**src/rtl/instr_sequencer.sv**
```systemverilog
`default_nettype none
// ============================================================================
// Module   : instr_sequencer
// Purpose  : Plays back stored robot instructions from the instruction FIFO.
//            Pops one entry at a time and drives it to the motor outputs for
//            STEP_CYCLES run cycles, idles the motors for GAP_CYCLES between
//            entries, and reports progress and completion. Supports pause
//            (level) and abort (pulse).
// Revision : 1.0 - initial release
// ----------------------------------------------------------------------------
// Ports
//   CLOCK50     in   1  system clock, rising edge
//   rst_n       in   1  asynchronous active-low reset
//   start       in   1  one-cycle pulse, begins playback from IDLE
//   abort       in   1  one-cycle pulse, cancels playback
//   pause       in   1  level, freezes RUN/GAP while high
//   fifo_empty  in   1  FIFO empty flag
//   fifo_data   in   4  FIFO read data {torque[1:0], dir[1:0]}
//   fifo_re     out  1  FIFO read strobe (one cycle per pop)
//   busy        out  1  high in every state except IDLE
//   cmd_valid   out  1  current command is driving the motors
//   cmd_dir     out  2  current direction (0 when cmd_valid=0)
//   cmd_torque  out  2  current torque (0 when cmd_valid=0)
//   step_count  out  8  entries loaded since last start, saturating
//   done        out  1  one-cycle pulse on normal completion
// ============================================================================
module instr_sequencer #(
  parameter int STEP_CYCLES = 50_000_000,
  parameter int GAP_CYCLES  = 5_000_000
) (
  input  logic       CLOCK50,
  input  logic       rst_n,
  input  logic       start,
  input  logic       abort,
  input  logic       pause,
  input  logic       fifo_empty,
  input  logic [3:0] fifo_data,
  output logic       fifo_re,
  output logic       busy,
  output logic       cmd_valid,
  output logic [1:0] cmd_dir,
  output logic [1:0] cmd_torque,
  output logic [7:0] step_count,
  output logic       done
);

  localparam int MAX_CYC = (STEP_CYCLES > GAP_CYCLES) ? STEP_CYCLES : GAP_CYCLES;
  localparam int TW      = $clog2(MAX_CYC + 1);

  localparam logic [TW-1:0] STEP_LOAD = TW'(STEP_CYCLES - 1);
  // With no gap the GAP state is never entered; the reload value is unused.
  localparam logic [TW-1:0] GAP_LOAD  = (GAP_CYCLES > 0) ? TW'(GAP_CYCLES - 1) : '0;

  typedef enum logic [2:0] {
    S_IDLE  = 3'd0,
    S_FETCH = 3'd1,
    S_LOAD  = 3'd2,
    S_RUN   = 3'd3,
    S_GAP   = 3'd4,
    S_DONE  = 3'd5
  } state_t;

  state_t        state_q, state_d;
  logic [TW-1:0] timer_q, timer_d;
  logic [3:0]    cmd_q, cmd_d;
  logic [7:0]    cnt_q, cnt_d;
  // pause is registered so that cmd_valid depends only on flops. A cycle is
  // "paused" when pause was high during the previous cycle; both the timer
  // freeze and the cmd_valid mask use this same registered view.
  logic          pause_q;

  always_ff @(posedge CLOCK50 or negedge rst_n) begin
    if (!rst_n) begin
      state_q <= S_IDLE;
      timer_q <= '0;
      cmd_q   <= '0;
      cnt_q   <= '0;
      pause_q <= 1'b0;
    end else begin
      state_q <= state_d;
      timer_q <= timer_d;
      cmd_q   <= cmd_d;
      cnt_q   <= cnt_d;
      pause_q <= pause;
    end
  end

  always_comb begin
    state_d = state_q;
    timer_d = timer_q;
    cmd_d   = cmd_q;
    cnt_d   = cnt_q;

    // abort outranks pause and expiry; step_count is left untouched.
    if (abort && (state_q != S_IDLE)) begin
      state_d = S_IDLE;
      cmd_d   = '0;
    end else begin
      case (state_q)
        S_IDLE: begin
          if (start) begin
            cnt_d   = '0;
            state_d = fifo_empty ? S_DONE : S_FETCH;
          end
        end
        S_FETCH: state_d = S_LOAD;
        S_LOAD: begin
          cmd_d   = fifo_data;
          timer_d = STEP_LOAD;
          state_d = S_RUN;
          if (cnt_q != 8'hFF) begin
            cnt_d = cnt_q + 8'd1;
          end
        end
        S_RUN: begin
          if (!pause_q) begin
            if (timer_q == '0) begin
              if (fifo_empty) begin
                state_d = S_DONE;
              end else if (GAP_CYCLES == 0) begin
                state_d = S_FETCH;
              end else begin
                state_d = S_GAP;
                timer_d = GAP_LOAD;
              end
            end else begin
              timer_d = timer_q - TW'(1);
            end
          end
        end
        S_GAP: begin
          if (!pause_q) begin
            if (timer_q == '0) begin
              state_d = fifo_empty ? S_DONE : S_FETCH;
            end else begin
              timer_d = timer_q - TW'(1);
            end
          end
        end
        S_DONE:  state_d = S_IDLE;
        default: state_d = S_IDLE;
      endcase
    end
  end

  assign fifo_re    = (state_q == S_FETCH);
  assign busy       = (state_q != S_IDLE);
  assign cmd_valid  = (state_q == S_RUN) && !pause_q;
  assign cmd_dir    = cmd_valid ? cmd_q[1:0] : 2'b00;
  assign cmd_torque = cmd_valid ? cmd_q[3:2] : 2'b00;
  assign step_count = cnt_q;
  assign done       = (state_q == S_DONE);

endmodule
`default_nettype wire

```
**config.mk**
```make
export PLATFORM = ihp-sg13g2
export DESIGN_NAME = instr_sequencer
export DESIGN_NICKNAME = d
export VERILOG_FILES = /design/src/rtl/instr_sequencer.sv
export SDC_FILE = /design/constraint.sdc
export NUM_CORES = 1
export LEC_CHECK = 0
export BUFFER_PORTS_ARGS = -buffer_cell sg13g2_buf_2
export CAP_MARGIN = 15
export CORE_MARGIN = 17
export CORE_UTILIZATION = 40
export CTS_BUF_LIST = sg13g2_buf_16
export DETAILED_ROUTE_END_ITERATION = 8
export SKIP_CTS_REPAIR_TIMING = 1
export SYNTH_ARGS = -nofsm -noshare
export SYNTH_HDL_FRONTEND = slang
export SYNTH_SLANG_ARGS = --single-unit
```
**constraint.sdc**
```tcl
create_clock -name CLOCK50 -period 4.06 [get_ports CLOCK50]
set_input_delay 0.203 -clock CLOCK50 [delete_from_list [all_inputs] [get_ports CLOCK50]]
set_output_delay 0.203 -clock CLOCK50 [all_outputs]
set_load 0.05 [all_outputs]
```
**ihp-sg13g2_excerpts/config.mk**
```make
# From ihp-sg13g2/config.mk (excerpt)
# A value set with ?= is a default, which the design's own settings replace.
export DONT_USE_CELLS += \
sg13g2_lgcp_1 \
sg13g2_sighold \
sg13g2_slgcp_1 \
sg13g2_dfrbp_2
export IO_PLACER_V ?= Metal2
export IO_PLACER_H ?= Metal3
export CORE_MARGIN ?= 17.5
export PLACE_DENSITY ?= 0.65
export MIN_ROUTING_LAYER    ?= Metal2
export MAX_ROUTING_LAYER    ?= Metal5
```
**ihp-sg13g2_excerpts/tech.lef**
```lef
# From ihp-sg13g2/lef/sg13g2_tech.lef (excerpt)
LAYER Metal1
  TYPE ROUTING ;
  DIRECTION HORIZONTAL ;
  PITCH 0.42 ;
  WIDTH 0.16 ;
END Metal1
LAYER Metal2
  TYPE ROUTING ;
  DIRECTION VERTICAL ;
  PITCH 0.48 ;
  WIDTH 0.20 ;
END Metal2
LAYER Metal3
  TYPE ROUTING ;
  DIRECTION HORIZONTAL ;
  PITCH 0.42 ;
  WIDTH 0.20 ;
END Metal3
LAYER Metal4
  TYPE ROUTING ;
  DIRECTION VERTICAL ;
  PITCH 0.48 ;
  WIDTH 0.20 ;
END Metal4
LAYER Metal5
  TYPE ROUTING ;
  DIRECTION HORIZONTAL ;
  PITCH 0.42 ;
  WIDTH 0.20 ;
END Metal5
# From ihp-sg13g2/lef/sg13g2_stdcell.lef (excerpt)
SITE CoreSite
  CLASS CORE ;
  SIZE 0.48 BY 3.78 ;
END CoreSite
```
**ihp-sg13g2_excerpts/setRC.tcl**
```tcl
# From ihp-sg13g2/setRC.tcl (excerpt)
# Resistance in kohm and capacitance in pF, per um of wire. Final timing uses extracted values instead.
set_layer_rc -layer Metal2 -resistance 2.53519E-03 -capacitance 1.69121E-04
set_layer_rc -layer Metal3 -resistance 1.54329E-03 -capacitance 1.82832E-04
set_layer_rc -layer Metal4 -resistance 6.31424E-04 -capacitance 1.66454E-04
set_layer_rc -layer Metal5 -resistance 6.84051E-04 -capacitance 8.57431E-05
set_wire_rc -signal -resistance 2.07259E-03 -capacitance 1.73072E-04
set_wire_rc -clock -resistance 2.48603E-03 -capacitance 1.44812E-04
```
**ihp-sg13g2_excerpts/cells.lib**
```liberty
/* Excerpt of the cell library that the flow read, with its values unchanged. Cells: for some kinds
   of gate, the type with the most instances after synthesis (run 1). Some cells of the worst setup
   path after layout (run 1) are included. Delay tables are given for some arcs of that path, cut to
   the rows and columns near its slews and loads. Other cells, attributes and tables are omitted. */
/* ihp-sg13g2/lib/sg13g2_stdcell_typ_1p20V_25C.lib */
library (sg13g2_stdcell_typ_1p20V_25C) {
  delay_model : table_lookup;
  capacitive_load_unit (1,pf);
  leakage_power_unit : "1pW";
  time_unit : "1ns";
  voltage_unit : "1V";
  nom_temperature : 25;
  nom_voltage : 1.2;
  operating_conditions (sg13g2_stdcell_typ_1p20V_25C) {
    process : 1;
    temperature : 25;
    voltage : 1.2;
  }
  lu_table_template (TIMING_DELAY_7x7ds1) {
    variable_1 : input_net_transition;
    variable_2 : total_output_net_capacitance;
  }
  cell (sg13g2_a21oi_1) {
    area : 9.072;
    cell_leakage_power : 114.477;
    pin (Y) {
      direction : "output";
      function : "!((A1*A2)+B1)";
    }
    pin (A1) {
      direction : "input";
      capacitance : 0.00301392;
    }
    pin (A2) {
      direction : "input";
      capacitance : 0.00304949;
    }
    pin (B1) {
      direction : "input";
      capacitance : 0.00287829;
    }
  }
  cell (sg13g2_dfrbpq_1) {
    area : 48.9888;
    cell_leakage_power : 510.516;
    pin (Q) {
      direction : "output";
      function : "IQ";
      timing () {
        related_pin : "CLK";
        timing_sense : non_unate;
        timing_type : rising_edge;
        cell_fall (TIMING_DELAY_7x7ds1) {
          index_1 ("0.0186, 0.0966, 0.174");
          index_2 ("0.0234, 0.039");
          values ( \
            "0.209118, 0.243731", \
            "0.246853, 0.281603", \
            "0.272107, 0.306819" \
          );
        }
      }
    }
    pin (CLK) {
      direction : "input";
      capacitance : 0.00276968;
    }
    pin (D) {
      direction : "input";
      capacitance : 0.00141962;
    }
    pin (RESET_B) {
      direction : "input";
      capacitance : 0.00508666;
    }
    ff (IQ,IQN) {
      clear : "RESET_B'";
      clocked_on : "CLK";
      next_state : "D";
    }
  }
  cell (sg13g2_nand2_1) {
    area : 7.2576;
    cell_leakage_power : 81.2456;
    pin (Y) {
      direction : "output";
      function : "!(A*B)";
    }
    pin (A) {
      direction : "input";
      capacitance : 0.00288593;
    }
    pin (B) {
      direction : "input";
      capacitance : 0.00297812;
    }
  }
  cell (sg13g2_nand4_1) {
    area : 10.8864;
    pin (Y) {
      direction : "output";
      function : "!(A*B*C*D)";
      timing () {
        related_pin : "C";
        timing_sense : negative_unate;
        timing_type : combinational;
        cell_fall (TIMING_DELAY_7x7ds1) {
          index_1 ("0.174, 0.3294");
          index_2 ("0.001, 0.0234, 0.039, 0.0648");
          values ( \
            "0.122763, 0.31317, 0.436788, 0.639716", \
            "0.149237, 0.359991, 0.487556, 0.692292" \
          );
        }
      }
    }
    pin (A) {
      direction : "input";
      capacitance : 0.00287103;
    }
    pin (B) {
      direction : "input";
      capacitance : 0.00301034;
    }
    pin (C) {
      direction : "input";
      capacitance : 0.00302907;
    }
    pin (D) {
      direction : "input";
      capacitance : 0.00299934;
    }
  }
  cell (sg13g2_nor2_1) {
    area : 7.2576;
    cell_leakage_power : 82.9235;
    pin (Y) {
      direction : "output";
      function : "!(A+B)";
    }
    pin (A) {
      direction : "input";
      capacitance : 0.00304068;
    }
    pin (B) {
      direction : "input";
      capacitance : 0.00291906;
    }
  }
  cell (sg13g2_nor4_2) {
    area : 21.7728;
    pin (Y) {
      direction : "output";
      function : "!(A+B+C+D)";
      timing () {
        related_pin : "A";
        timing_sense : negative_unate;
        timing_type : combinational;
        cell_rise (TIMING_DELAY_7x7ds1) {
          index_1 ("0.0186, 0.0966, 0.174");
          index_2 ("0.001, 0.0468");
          values ( \
            "0.111204, 0.386114", \
            "0.13666, 0.41212", \
            "0.153314, 0.431654" \
          );
        }
      }
    }
    pin (A) {
      direction : "input";
      capacitance : 0.00575888;
    }
    pin (B) {
      direction : "input";
      capacitance : 0.00571716;
    }
    pin (C) {
      direction : "input";
      capacitance : 0.00567206;
    }
    pin (D) {
      direction : "input";
      capacitance : 0.00553397;
    }
  }
  cell (sg13g2_o21ai_1) {
    area : 9.072;
    cell_leakage_power : 126.64;
    pin (Y) {
      direction : "output";
      function : "!((A1+A2)*B1)";
      timing () {
        related_pin : "A1";
        timing_sense : negative_unate;
        timing_type : combinational;
        cell_fall (TIMING_DELAY_7x7ds1) {
          index_1 ("0.0186, 0.0966, 0.174, 0.3294");
          index_2 ("0.001, 0.0234, 0.039");
          values ( \
            "0.0463427, 0.141384, 0.206096", \
            "0.0732122, 0.176555, 0.241735", \
            "0.089886, 0.206298, 0.274053", \
            "0.11147, 0.254549, 0.329951" \
          );
        }
      }
    }
    pin (A1) {
      direction : "input";
      capacitance : 0.00337155;
    }
    pin (A2) {
      direction : "input";
      capacitance : 0.0033406;
    }
    pin (B1) {
      direction : "input";
      capacitance : 0.00320963;
    }
  }
  cell (sg13g2_or4_1) {
    area : 14.5152;
    pin (X) {
      direction : "output";
      function : "(A+B+C+D)";
      timing () {
        related_pin : "A";
        timing_sense : positive_unate;
        timing_type : combinational;
        cell_fall (TIMING_DELAY_7x7ds1) {
          index_1 ("0.3294, 0.6408");
          index_2 ("0.001, 0.0234");
          values ( \
            "0.259576, 0.349301", \
            "0.297874, 0.392412" \
          );
        }
      }
    }
    pin (A) {
      direction : "input";
      capacitance : 0.00258785;
    }
    pin (B) {
      direction : "input";
      capacitance : 0.00249715;
    }
    pin (C) {
      direction : "input";
      capacitance : 0.00246439;
    }
    pin (D) {
      direction : "input";
      capacitance : 0.00238229;
    }
  }
}
```
# Word level (Yosys, flattened, before mapping)
# Cells that the tools add are included.
# W data, S select, Z words.
totals:
  in_bits: 10
  wordCells: 59
  out_inout_bits: 16
  reg_bits: 42
op_classes:
  addsub: 2
  n_bitwise: 1
  reduce_logical: 12
  mux: 22
  n_eq_ne: 17
ops:
  columns: ["operator", "n"]
  rows:
  - ["$mux W26", 5]
  - ["$pmux W26 S3", 1]
  - ["$logic_not A26 Y1", 1]
  - ["$sub A26 B1 Y26 const B", 1]
  - ["$mux W3", 7]
  - ["$ne A3 B3 Y1 const B", 6]
  - ["$mux W8", 2]
  - ["$pmux W8 S2", 1]
  - ["$pmux W3 S5", 1]
  - ["$ne A2 B2 Y1 const B", 5]
  - ["$add A8 B1 Y8 const B", 1]
  - ["$mux W4", 2]
  - ["$ne A8 B8 Y1 const B", 1]
  - ["$eq A3 B2 Y1 const B", 2]
  - ["$eq A3 B3 Y1 const B", 2]
  - ["$reduce_and A6 Y1", 1]
  - ["$reduce_bool A3 Y1", 2]
  - ["$reduce_and A5 Y1", 1]
  - ["$mux W2", 2]
  - ["$reduce_and A4 Y1", 1]
  - ["$reduce_bool A2 Y1", 2]
  - ["$eq A3 B1 Y1 const B", 1]
  - ["$logic_not A3 Y1", 1]
  - ["$logic_and A1 B1 Y1", 2]
  - ["other kinds (3)", 3]

# Longest topological paths before layout
# Gate-level depths: netlist (run 1).
logic_depth:
  depth_word: 5
  ltp_mapped: 10
  depth_no_buf: 6

# Worst setup path before layout (run 1)
# No wires, ideal clock.
synth_timing:
  path_kind: "register to register"
  startpoint: "register timer_q[7]"
  endpoint: "register timer_q[23]"
  arrival_ns: 1.459
  slack_ns: 2.482
  stages_incl_launch_ff: 8
  cell_sequence: "dfrbpq_1 nor4_2 nand4_1 or4_1 o21ai_1 buf_8 nor2_1 a21o_1"
synth_via:
  elab_chain_len: 4
synth_rtl:
  columns: ["element", "line_no", "text"]
  rows:
  - ["start, declared", "64", "logic [TW-1:0] timer_q, timer_d;"]
  - ["start signal, assigned", "81", "timer_q <= timer_d;"]
  - ["$sub A26 B1 Y26 / $logic_not A26 Y1 (equally long branches)", null, null]
  - ["$mux W26 (on tied branches)", "133, 117", null]
  - ["$mux W26 (on tied branches)", "132, 116", null]
  - ["$pmux W26 S3", "99", "case (state_q)"]
# Parallel ways exist; a longest one is shown, timed or not. The select of a mux whose other input is x is not followed.
# A chain may end at the register's enable or synchronous reset.

# Worst setup path after layout (run 1)
layout_timing:
  startpoint: "register timer_q[7]"
  endpoint: "register timer_q[9]"
# Same word-level chain as after synthesis.

# Use of the excerpt's cells after synthesis (run 1)
synth_cells_by_type:
  columns: ["cell_type", "n", "area_um2"]
  rows:
  - ["o21ai_1", 57, 517.1]
  - ["dfrbpq_1", 42, 2057.5]
  - ["nor2_1", 27, 196.0]
  - ["nand2_1", 24, 174.2]
  - ["a21oi_1", 23, 208.7]
  - ["nand4_1", 4, 43.5]
  - ["nor4_2", 3, 65.3]
  - ["or4_1", 2, 29.0]
  - ["types not in the excerpt (20)", 112, 1090.0]
  - ["total", 294, 4381.3]

# Slew, load and delay along the final worst setup path (run 1)
# With extracted wires. A load is pins plus wire; the timer also models wire resistance, so a delay can differ from the table's value at that load.
layout_path_start:
  path_kind: "register to register"
  launch_clk_at_ns: 0.1589
layout_arcs:
  columns: ["cell_type", "pins", "edge_in_out", "wire_delay_in_ns", "in_slew_ns", "load_pF", "cell_delay_ns"]
  rows:
  - ["dfrbpq_1", "CLK to Q", "rise to fall", 0.0000, 0.0225, 0.0268, 0.2184]
  - ["nor4_2", "A to Y", "fall to rise", 0.0005, 0.0879, 0.0197, 0.2463]
  - ["nand4_1", "C to Y", "rise to fall", 0.0002, 0.2178, 0.0293, 0.3731]
  - ["or4_1", "A to X", "fall to fall", 0.0005, 0.3516, 0.0215, 0.3446]
  - ["o21ai_1", "A1 to Y", "fall to rise", 0.0002, 0.1088, 0.0317, 0.3173]
  - ["buf_1", "A to X", "rise to rise", 0.0002, 0.3354, 0.0412, 0.2528]
  - ["o21ai_1", "A1 to Y", "rise to fall", 0.0004, 0.1740, 0.0061, 0.1164]
  - ["o21ai_1", "B1 to Y", "fall to rise", 0.0001, 0.0699, 0.0037, 0.0527]
layout_capture:
  arrival_ns: 2.0824
  required_time_ns: 4.0858
  slack_ns: 2.0034

==> metrics.txt, run 1 <==
vias in the first global route=2254; Placer Congestion=0.523; CTS tree=built; drc violations=0; RSZ-0062 raised after global routing=no; area leader, netlist=dfrbpq_1; Routed Metal3 length=3.72 mm; CORE AREA=10600 µm²; Metal4 wire length=339 µm; initial antenna violation count=0; Ant. Diodes=0; die width=139 µm; most used cell, CP=o21ai_1; CTS max path bufs=2; Layout Utilization=47.5%; Cell variety after synth=28; clock sinks=42; clk_skew=0.00150 ns; gr usage total=6.01%; CP Launch Type=flop; Peak VDD IR=3.08 mV; ANT nets after route=0; Fin Setup TNS=0 ns; Fin. Hold Viols=0; via/cell ratio=6.58; clk root buf=buf_16; worst slew pin tran=0.507 ns; dpl hpwl=6.12 mm; commonest non-fill, non-tap cell in the layout=o21ai_1; Top delay family on crit path=simple AND/OR/NAND/NOR gates; gr ovfl total=0; register-to-register setup slack=2.00 ns; kind of critical path=flop to flop; Mapped Area=4380 µm²; DRT Wirelength=8.00 mm; I/O Buffers=25; Detailed Route Iter0 Violations=167; crit path buf inv count=1; first-pass GRT wire length=13.4 mm; Final Max Slew Viols=0; clock-pin slew on the worst setup and hold paths=0.02 ns; DR WL/cell=23.7 µm; initial core utilization=41.2%; Num CTS Buffers=9; share of layout cells above drive strength 1=11.6%; Top-Level Pins=26; # setup viols final=0; period utilization=50.7%; Crit Path Max Fanout=8; crit path time final=2.06 ns; max-fanout violation count=0; crit-path cells=nor4_2 > nand4_1 > or4_1 > o21ai_1 > buf_1 > o21ai_1 > o21ai_1; # Max-Cap Violations=0; Seq cells post-synth=42; total number of vias=2216; Arr. time, crit path=2.08 ns; Yosys Warn Count=1; fill count=633; PD cells=312 nW/µm²; Highest Clock Rate=0.486 GHz; tapcells inserted=0; most frequent cells in the layout=57 x o21ai_1, 42 x dfrbpq_1, 27 x nor2_1; Leakage=377 nW; share of the synthesized area in the top cell type=47.0%; Syn Inst Count=294; Req. time, crit path=4.09 ns; htree depth=3; crit path capture type=flop; latest clock arrival within the worst-skew pair=0.16 ns; largest net degree at the start of global routing=9; Slew headroom=79.8%; status=completed; synthesized net count=304; Area growth, synth to finish=15.2%; row cnt=27; Crit path largest cell delay=0.37 ns; post-synthesis sequential area ratio=47.0%; syn_area_per_cell=14.9 µm²; worst min path class=input port to flop; die span in y=139 µm; Slowest-stage cell, CP=nand4_1; Pre-antenna DRT Iters=4; largest cells by area after synthesis=dfrbpq_1 47%, o21ai_1 12%, a21oi_1 4.8%; DRT Metal2 WL=3.93 mm; net count reported at finish=343; full die area=19200 µm²
area by class of cell:
class | count | area, µm² | area share, %
inverters | 16 | 87.1 | 1.73
multi-input cells | 222 | 2110 | 41.8
flip-flops and latches | 42 | 2060 | 40.8
clock inverters | 6 | 32.7 | 0.647
repair buffers | 42 | 350 | 6.94
clock buffers | 9 | 408 | 8.09
synth_stat cells:
cell type   n
o21ai_1    57
dfrbpq_1   42
nor2_1     27
nand2_1    24
a21oi_1    23
inv_1      16
a21o_1     14
a22oi_1    12
nor3_1     11
and2_1     10
nand3_1    10
buf_1       8
or2_1       6
buf_2       5
nand3b_1    5
nand4_1     4
nor4_1      4
nor4_2      3
nand2b_1    2
or3_1       2
or4_1       2
a21oi_2     1
and4_1      1
buf_8       1
mux2_1      1
nand2_2     1
nor2b_1     1
xnor2_1     1
flip-flops by register name, indices dropped and copies added (netlist names):
signal / cells
cmd_q: 4
timer_q: 26
state_q: 3
step_count: 8
pause_q: 1
where the power goes:
| part | switching [mW] | total (mW) | internal (mW) |
|---|---|---|---|
| logic | 0.275 | 0.399 | 0.124 |
| clock network | 0.132 | 0.459 | 0.326 |
| registers | 0.0531 | 0.717 | 0.664 |
| total | 0.460 | 1.57 | 1.11 |
metal layers:
metal	part of all wire, %	up-vias	GRT usage (%)
Metal3	47	57	9.78
Metal4	4.2	0	0.388
Metal1	-	1159	-
Metal5	0	-	0
Metal2	49	1000	14.5
stage by stage:
step / worst slack, ns / hold slack [ns] / instances / instance area, µm² / power (mW)
after floorplan: 2.48 / 0.235 / 294 / 4380 / 1.02
after global placement: 2.10 / 0.284 / 322 / 4600 / 1.11
after detailed placement: 2.02 / 0.289 / 322 / 4600 / 1.12
after CTS: 2.01 / 0.129 / 337 / 5050 / 1.58
after global routing: 1.76 / 0.125 / 337 / 5050 / 1.66
final: 2.00 / 0.138 / 337 / 5050 / 1.57
logic make-up after synthesis:
logic type      synth area share [%]
buf+inv                         4.89
simple gates                    23.5
flops                           47.0
compound gates                  23.9
mux                            0.414
xor+xnor                       0.331
final timing paths:
check                           cells past startpoint        from             to
worst max register to register                      7  timer_q[7]     timer_q[9]
max in group asynchronous                           4       rst_n    timer_q[14]
worst min-delay path                                1       pause        pause_q
worst max-delay path                                7  timer_q[7]     timer_q[9]
min in group asynchronous                           1       rst_n  step_count[3]
worst min register to register                      2    cmd_q[1]       cmd_q[1]
Note: power is estimated with default switching activity, not from simulation.
==> run 2, diff against run 1 <==
==> constraint.sdc (replaced) <==
create_clock -name CLOCK50 -period 2.1 [get_ports CLOCK50]
set_input_delay 0.105 -clock CLOCK50 [delete_from_list [all_inputs] [get_ports CLOCK50]]
set_output_delay 0.105 -clock CLOCK50 [all_outputs]
set_load 0.05 [all_outputs]
==> run 2 against run 1 <==
Net effect: die area stayed put; core utilization grew 0.70 points; combinational power is 95% higher; hold slack got worse by 0.034 ns; clock power grew 93%; global-route usage down 0.15 points.
==> metrics.txt, run 2 (synthesized netlist as in run 1, its figures left out) <==
Reg2Reg Launch Point=state_q[1] (was timer_q[7]); dpl hpwl=5.96 mm (was 6.12 mm); Slowest-stage cell, CP=o21ai_1 (was nand4_1); Area growth, synth to finish=16.9% (was 15.2%); drc violations=0 (unchanged); Top-Level Pins=26 (unchanged); initial antenna violation count=0 (unchanged); DRT Wirelength=7.98 mm (was 8.00 mm); Req. time, crit path=2.14 ns (was 4.09 ns); Placer Congestion=0.518 (was 0.523); ANT nets after route=0 (unchanged); max-fanout violation count=0 (unchanged); PD cells=597 nW/µm² (was 312 nW/µm²); register-to-register setup slack=0.38 ns (was 2.00 ns); CORE AREA=10600 µm² (unchanged); Pre-antenna DRT Iters=4 (unchanged); DR WL/cell=23.1 µm (was 23.7 µm); # Max-Cap Violations=0 (unchanged); Largest register FFs=26 (unchanged); period utilization=82.1% (was 50.7%); Num CTS Buffers=9 (unchanged); commonest non-fill, non-tap cell in the layout=o21ai_1 (unchanged); Detailed Route Iter0 Violations=170 (was 167); RSZ-0062 raised after global routing=no (unchanged); clk_skew=0.00668 ns (was 0.00150 ns); Slew headroom=85.6% (was 79.8%); full die area=19200 µm² (unchanged); largest net degree at the start of global routing=9 (unchanged); crit path buf inv count=2 (was 1); die width=139 µm (unchanged); share of layout cells above drive strength 1=11.3% (was 11.6%); first-pass GRT wire length=12.9 mm (was 13.4 mm); hold worst-path end=step_count[7] (was pause_q); Peak VDD IR=7.99 mV (was 3.08 mV); Crit path depth=8 (was 7); kind of critical path=flop to flop (unchanged); vias in the first global route=2224 (was 2254); worst slew pin tran=0.360 ns (was 0.507 ns); via/cell ratio=6.38 (was 6.58); die span in y=139 µm (unchanged); total power=3.05 mW (was 1.57 mW); status=completed (unchanged); CP Launch Type=flop (unchanged); CTS max path bufs=2 (unchanged); Highest Clock Rate=0.580 GHz (was 0.486 GHz); net count reported at finish=352 (was 343); Crit path largest cell delay=0.30 ns (was 0.37 ns); CTS tree=built (unchanged); row cnt=27 (unchanged); Ant. Diodes=0 (unchanged); hold path depth=2 (was 1); worst min path class=input port to flop (unchanged); Fin. Hold Viols=0 (unchanged); clk root buf=buf_16 (unchanged); Leakage=372 nW (was 377 nW); # setup viols final=0 (unchanged); clock sinks=42 (unchanged); largest register by flop count=timer_q (unchanged); crit path capture type=flop (unchanged); latest clock arrival within the worst-skew pair=0.16 ns (about the same); most frequent cells in the layout=57 x o21ai_1, 42 x dfrbpq_1, 27 x nor2_1 (unchanged); initial core utilization=41.2% (unchanged); reg2reg end=timer_q[8] (was timer_q[9]); Arr. time, crit path=1.77 ns (was 2.08 ns); Top delay family on crit path=compound AO/OA/AOI/OAI gates (was simple AND/OR/NAND/NOR gates); tapcells inserted=0 (unchanged); total number of vias=2207 (was 2216); Fin Setup TNS=0 ns (unchanged); Final Max Slew Viols=0 (unchanged); htree depth=3 (unchanged); clock-pin slew on the worst setup and hold paths=0.02 ns (about the same); crit-path cells=buf_1 > or2_1 > o21ai_1 > and2_1 > o21ai_1 > buf_1 > nor4_1 > a21o_1 (was nor4_2 > nand4_1 > or4_1 > o21ai_1 > buf_1 > o21ai_1 > o21ai_1); gr usage total=5.87% (was 6.01%); I/O Buffers=25 (unchanged); Crit Path Max Fanout=8 (unchanged); gr ovfl total=0 (unchanged); Worst Hold Launch=start (was pause); worst r2r path cells=8 (was 7); crit path time final=1.72 ns (was 2.06 ns)
[run 2: final cells by class]
| cell class | count | area, µm² |
|---|---|---|
| clock buffers | 9 | 408 |
| inverters | 16 | 87.1 |
| multi-input cells | 222 | 2110 |
| repair buffers | 51 | 425 |
| clock inverters | 6 | 32.7 |
| flip-flops and latches | 42 | 2060 |
| fillers | 627 | 5510 |
[run 2: stage by stage]
| step | hold WS [ns] | utilization, % | cell area (µm²) | instances | worst slack, ns |
|---|---|---|---|---|---|
| after global placement | 0.197 | 43.9 | 4660 | 330 | 0.450 |
| after detailed placement | 0.197 | 43.9 | 4660 | 330 | 0.392 |
| after global routing | 0.0736 | 48.2 | 5120 | 346 | 0.182 |
| after CTS | 0.0134 | 48.0 | 5100 | 345 | 0.378 |
| after floorplan | 0.137 | - | 4380 | 294 | 0.522 |
| final | 0.104 | 48.2 | 5120 | 346 | 0.376 |
[run 2: where the power goes]
| part | switching (mW) | total, mW | internal, mW |
|---|---|---|---|
| clock | 0.258 | 0.888 | 0.630 |
| combinational | 0.530 | 0.778 | 0.248 |
| sequential | 0.105 | 1.39 | 1.28 |
[run 2: worst max-delay path by stage]
stage / startpoint / end / slack (ns)
after floorplan: timer_q[7] / timer_q[23] / 0.52
after global placement: state_q[1] / timer_q[8] / 0.45
after detailed placement: timer_q[7] / timer_q[8] / 0.39
after CTS: timer_q[7] / timer_q[8] / 0.38
after global routing: timer_q[7] / timer_q[8] / 0.18
final: state_q[1] / timer_q[8] / 0.38
[run 2: worst reg2reg max path: stages (launching register included)]
cell	delay [ns]
dfrbpq_1	0.17
buf_1	0.13
or2_1	0.13
o21ai_1	0.30
and2_1	0.26
o21ai_1	0.19
buf_1	0.19
nor4_1	0.14
a21o_1	0.10
[run 2: layer usage]
metal   GRT usage (%)  vias up  wire length (µm)  part of all wire [%]
Metal5              0        -                 0                     0
Metal4              0        0                98                   1.2
Metal3           10.2       25              3870                    49
Metal2           13.6     1003              4010                    50
Metal1              -     1179                 -                     -
==> run 3, diff against run 2 <==
==> constraint.sdc (replaced) <==
create_clock -name CLOCK50 -period 1.75 [get_ports CLOCK50]
set_input_delay 0.0875 -clock CLOCK50 [delete_from_list [all_inputs] [get_ports CLOCK50]]
set_output_delay 0.0875 -clock CLOCK50 [all_outputs]
set_load 0.05 [all_outputs]
==> run 3 against run 2 <==
Net effect: register-to-register slack worse by 0.24 ns; sequential share of layout area decreased by 0.25 points; routed wire length up 1.7%; hold slack worse by 0.090 ns; clock skew shrank 0.0034 ns; final cell count is 1.2% higher; largest cell class unchanged.
==> metrics.txt, run 3 (synthesized netlist as in run 1, its figures left out) <==
total power=3.70 mW (was 3.05 mW); full die area=19200 µm² (unchanged); max-fanout violation count=0 (unchanged); htree depth=3 (unchanged); Switching Fraction=29.7% (was 29.2%); CP Launch Type=flop (unchanged); Leakage=370 nW (was 372 nW); Req. time, crit path=1.79 ns (was 2.14 ns); I/O Buffers=25 (unchanged); initial antenna violation count=0 (unchanged); Area growth, synth to finish=17.6% (was 16.9%); Placer Congestion=0.513 (was 0.518); # setup viols final=0 (unchanged); Routed Metal3 length=3.86 mm (was 3.87 mm); largest register by flop count=timer_q (unchanged); clock sinks=42 (unchanged); DRT Wirelength=8.11 mm (was 7.98 mm); Worst Hold Launch=pause (was start); crit path capture type=flop (unchanged); worst min path class=input port to flop (unchanged); gr usage total=6.10% (was 5.87%); CTS tree=built (unchanged); Ant. Diodes=0 (unchanged); DRT Metal2 WL=4.06 mm (was 4.01 mm); Reg2Reg Launch Point=timer_q[7] (was state_q[1]); ANT nets after route=0 (unchanged); drc violations=0 (unchanged); tapcells inserted=0 (unchanged); Comb power frac=25.4% (was 25.5%); switching pwr=1.10 mW (was 0.893 mW); pre-CTS setup slack=0.0931 ns (was 0.392 ns); gr ovfl total=0 (unchanged); clock share of power=29.4% (was 29.1%); status=completed (unchanged); PD cells=718 nW/µm² (was 597 nW/µm²); Num CTS Buffers=9 (unchanged); Fin. Hold Viols=0 (unchanged); largest net degree at the start of global routing=9 (unchanged); Final Max Slew Viols=0 (unchanged); GRT busiest layer=Metal2 (unchanged); Crit Path Max Fanout=7 (was 8); Top-Level Pins=26 (unchanged); Largest register FFs=26 (unchanged); Detailed Route Iter0 Violations=134 (was 170); Slew headroom=86.2% (was 85.6%); grt Metal4 use=0% (unchanged); vias in the first global route=2307 (was 2224); commonest non-fill, non-tap cell in the layout=o21ai_1 (unchanged); die span in y=139 µm (unchanged); Peak VDD IR=6.33 mV (was 7.99 mV); Fin Setup TNS=0 ns (unchanged); RSZ-0062 raised after global routing=no (unchanged); Highest Clock Rate=0.620 GHz (was 0.580 GHz); fin area=5150 µm² (was 5120 µm²); reg2reg end=timer_q[20] (was timer_q[8]); Metal3 usage=9.99% (was 10.2%); via/cell ratio=6.42 (was 6.38); clk root buf=buf_16 (unchanged); worst r2r path cells=8 (unchanged); Arr. time, crit path=1.66 ns (was 1.77 ns); net count reported at finish=356 (was 352); Pint=2.60 mW (was 2.16 mW); period utilization=92.1% (was 82.1%); crit path from=timer_q[7] (was state_q[1]); share of layout cells above drive strength 1=12.3% (was 11.3%); dpl hpwl=6.08 mm (was 5.96 mm); crit path time final=1.61 ns (was 1.72 ns); Reg power frac=45.3% (was 45.4%); CORE AREA=10600 µm² (unchanged); fill count=631 (was 627); CTS max path bufs=2 (unchanged); Pre-antenna DRT Iters=4 (unchanged); GR Util Metal2=15.0% (was 13.6%); worst slew pin tran=0.346 ns (was 0.360 ns); latest clock arrival within the worst-skew pair=0.16 ns (about the same); clock-pin slew on the worst setup and hold paths=0.02 ns (about the same); crit path to=timer_q[20] (was timer_q[8]); kind of critical path=flop to flop (unchanged); first-pass GRT wire length=13.5 mm (was 12.9 mm); die width=139 µm (unchanged); clk_skew=0.00324 ns (was 0.00668 ns); total number of vias=2247 (was 2207); register-to-register setup slack=0.14 ns (was 0.38 ns); Metal4 wire length=190 µm (was 98 µm); DR WL/cell=23.2 µm (was 23.1 µm); setup ws final=0.138 ns (was 0.376 ns); Worst Hold Slack=0.0141 ns (was 0.104 ns); Post-DP Area=4700 µm² (was 4660 µm²); # Max-Cap Violations=0 (unchanged); row cnt=27 (unchanged); initial core utilization=41.2% (unchanged); most frequent cells in the layout=57 x o21ai_1, 42 x dfrbpq_1, 28 x buf_2 (was 57 x o21ai_1, 42 x dfrbpq_1, 27 x nor2_1)
[run 3: cell types whose count changed in the layout (fill, tap and decap cells not counted)]
cell and change:
buf_2 +3, nor3_1 -1, nor3_2 +1, dlygate4sd3_1 -1, buf_1 +2
[run 3: worst max-delay path, cell delays in order (launching register included)]
cell,delay (ns)
dfrbpq_1,0.22
nor4_2,0.24
nand4_1,0.19
buf_1,0.12
nor4_2,0.17
a22oi_1,0.21
buf_2,0.17
nand3b_1,0.07
a21o_1,0.11
[run 3: stage by stage]
stage | util, % | cells
detailed placement | 44.2 | 334
CTS | 48.3 | 349
finish | 48.5 | 350
global placement | 44.2 | 334
floorplan | - | 294
global route | 48.5 | 350
[run 3: routing by layer]
metal	vias to the layer above	part of all wire, %
Metal5	-	0
Metal4	0	2.3
Metal3	29	48
Metal2	1032	50
Metal1	1186	-
[run 3: layout make-up]
cell class / instances / area (µm²) / area share (%)
clock buffer: 9 / 408 / 7.92
timing repair buffer: 55 / 450 / 8.73
inverter: 16 / 87.1 / 1.69
multi-input combinational: 222 / 2120 / 41.1
clock inverter: 6 / 32.7 / 0.634
sequential: 42 / 2060 / 39.9
[run 3: power groups by stage]
stage / Sequential [mW] / Combinational, mW / Clock, mW
CTS: 1.67 / 0.940 / 1.10
global placement: 1.68 / 0.923 / 0
detailed placement: 1.68 / 0.940 / 0
finish: 1.67 / 0.939 / 1.09
floorplan: 1.67 / 0.690 / 0
global route: 1.70 / 1.05 / 1.14
[run 3: worst min path at each step]
stage / end / slack (ns) / cells after the start
2_1_floorplan: pause_q / 0.12 / 0
3_3_place_gp: pause_q / 0.18 / 1
3_5_place_dp: pause_q / 0.18 / 1
4_1_cts: pause_q / 0.004 / 1
5_1_grt: pause_q / 0.005 / 1
6_report: pause_q / 0.01 / 1
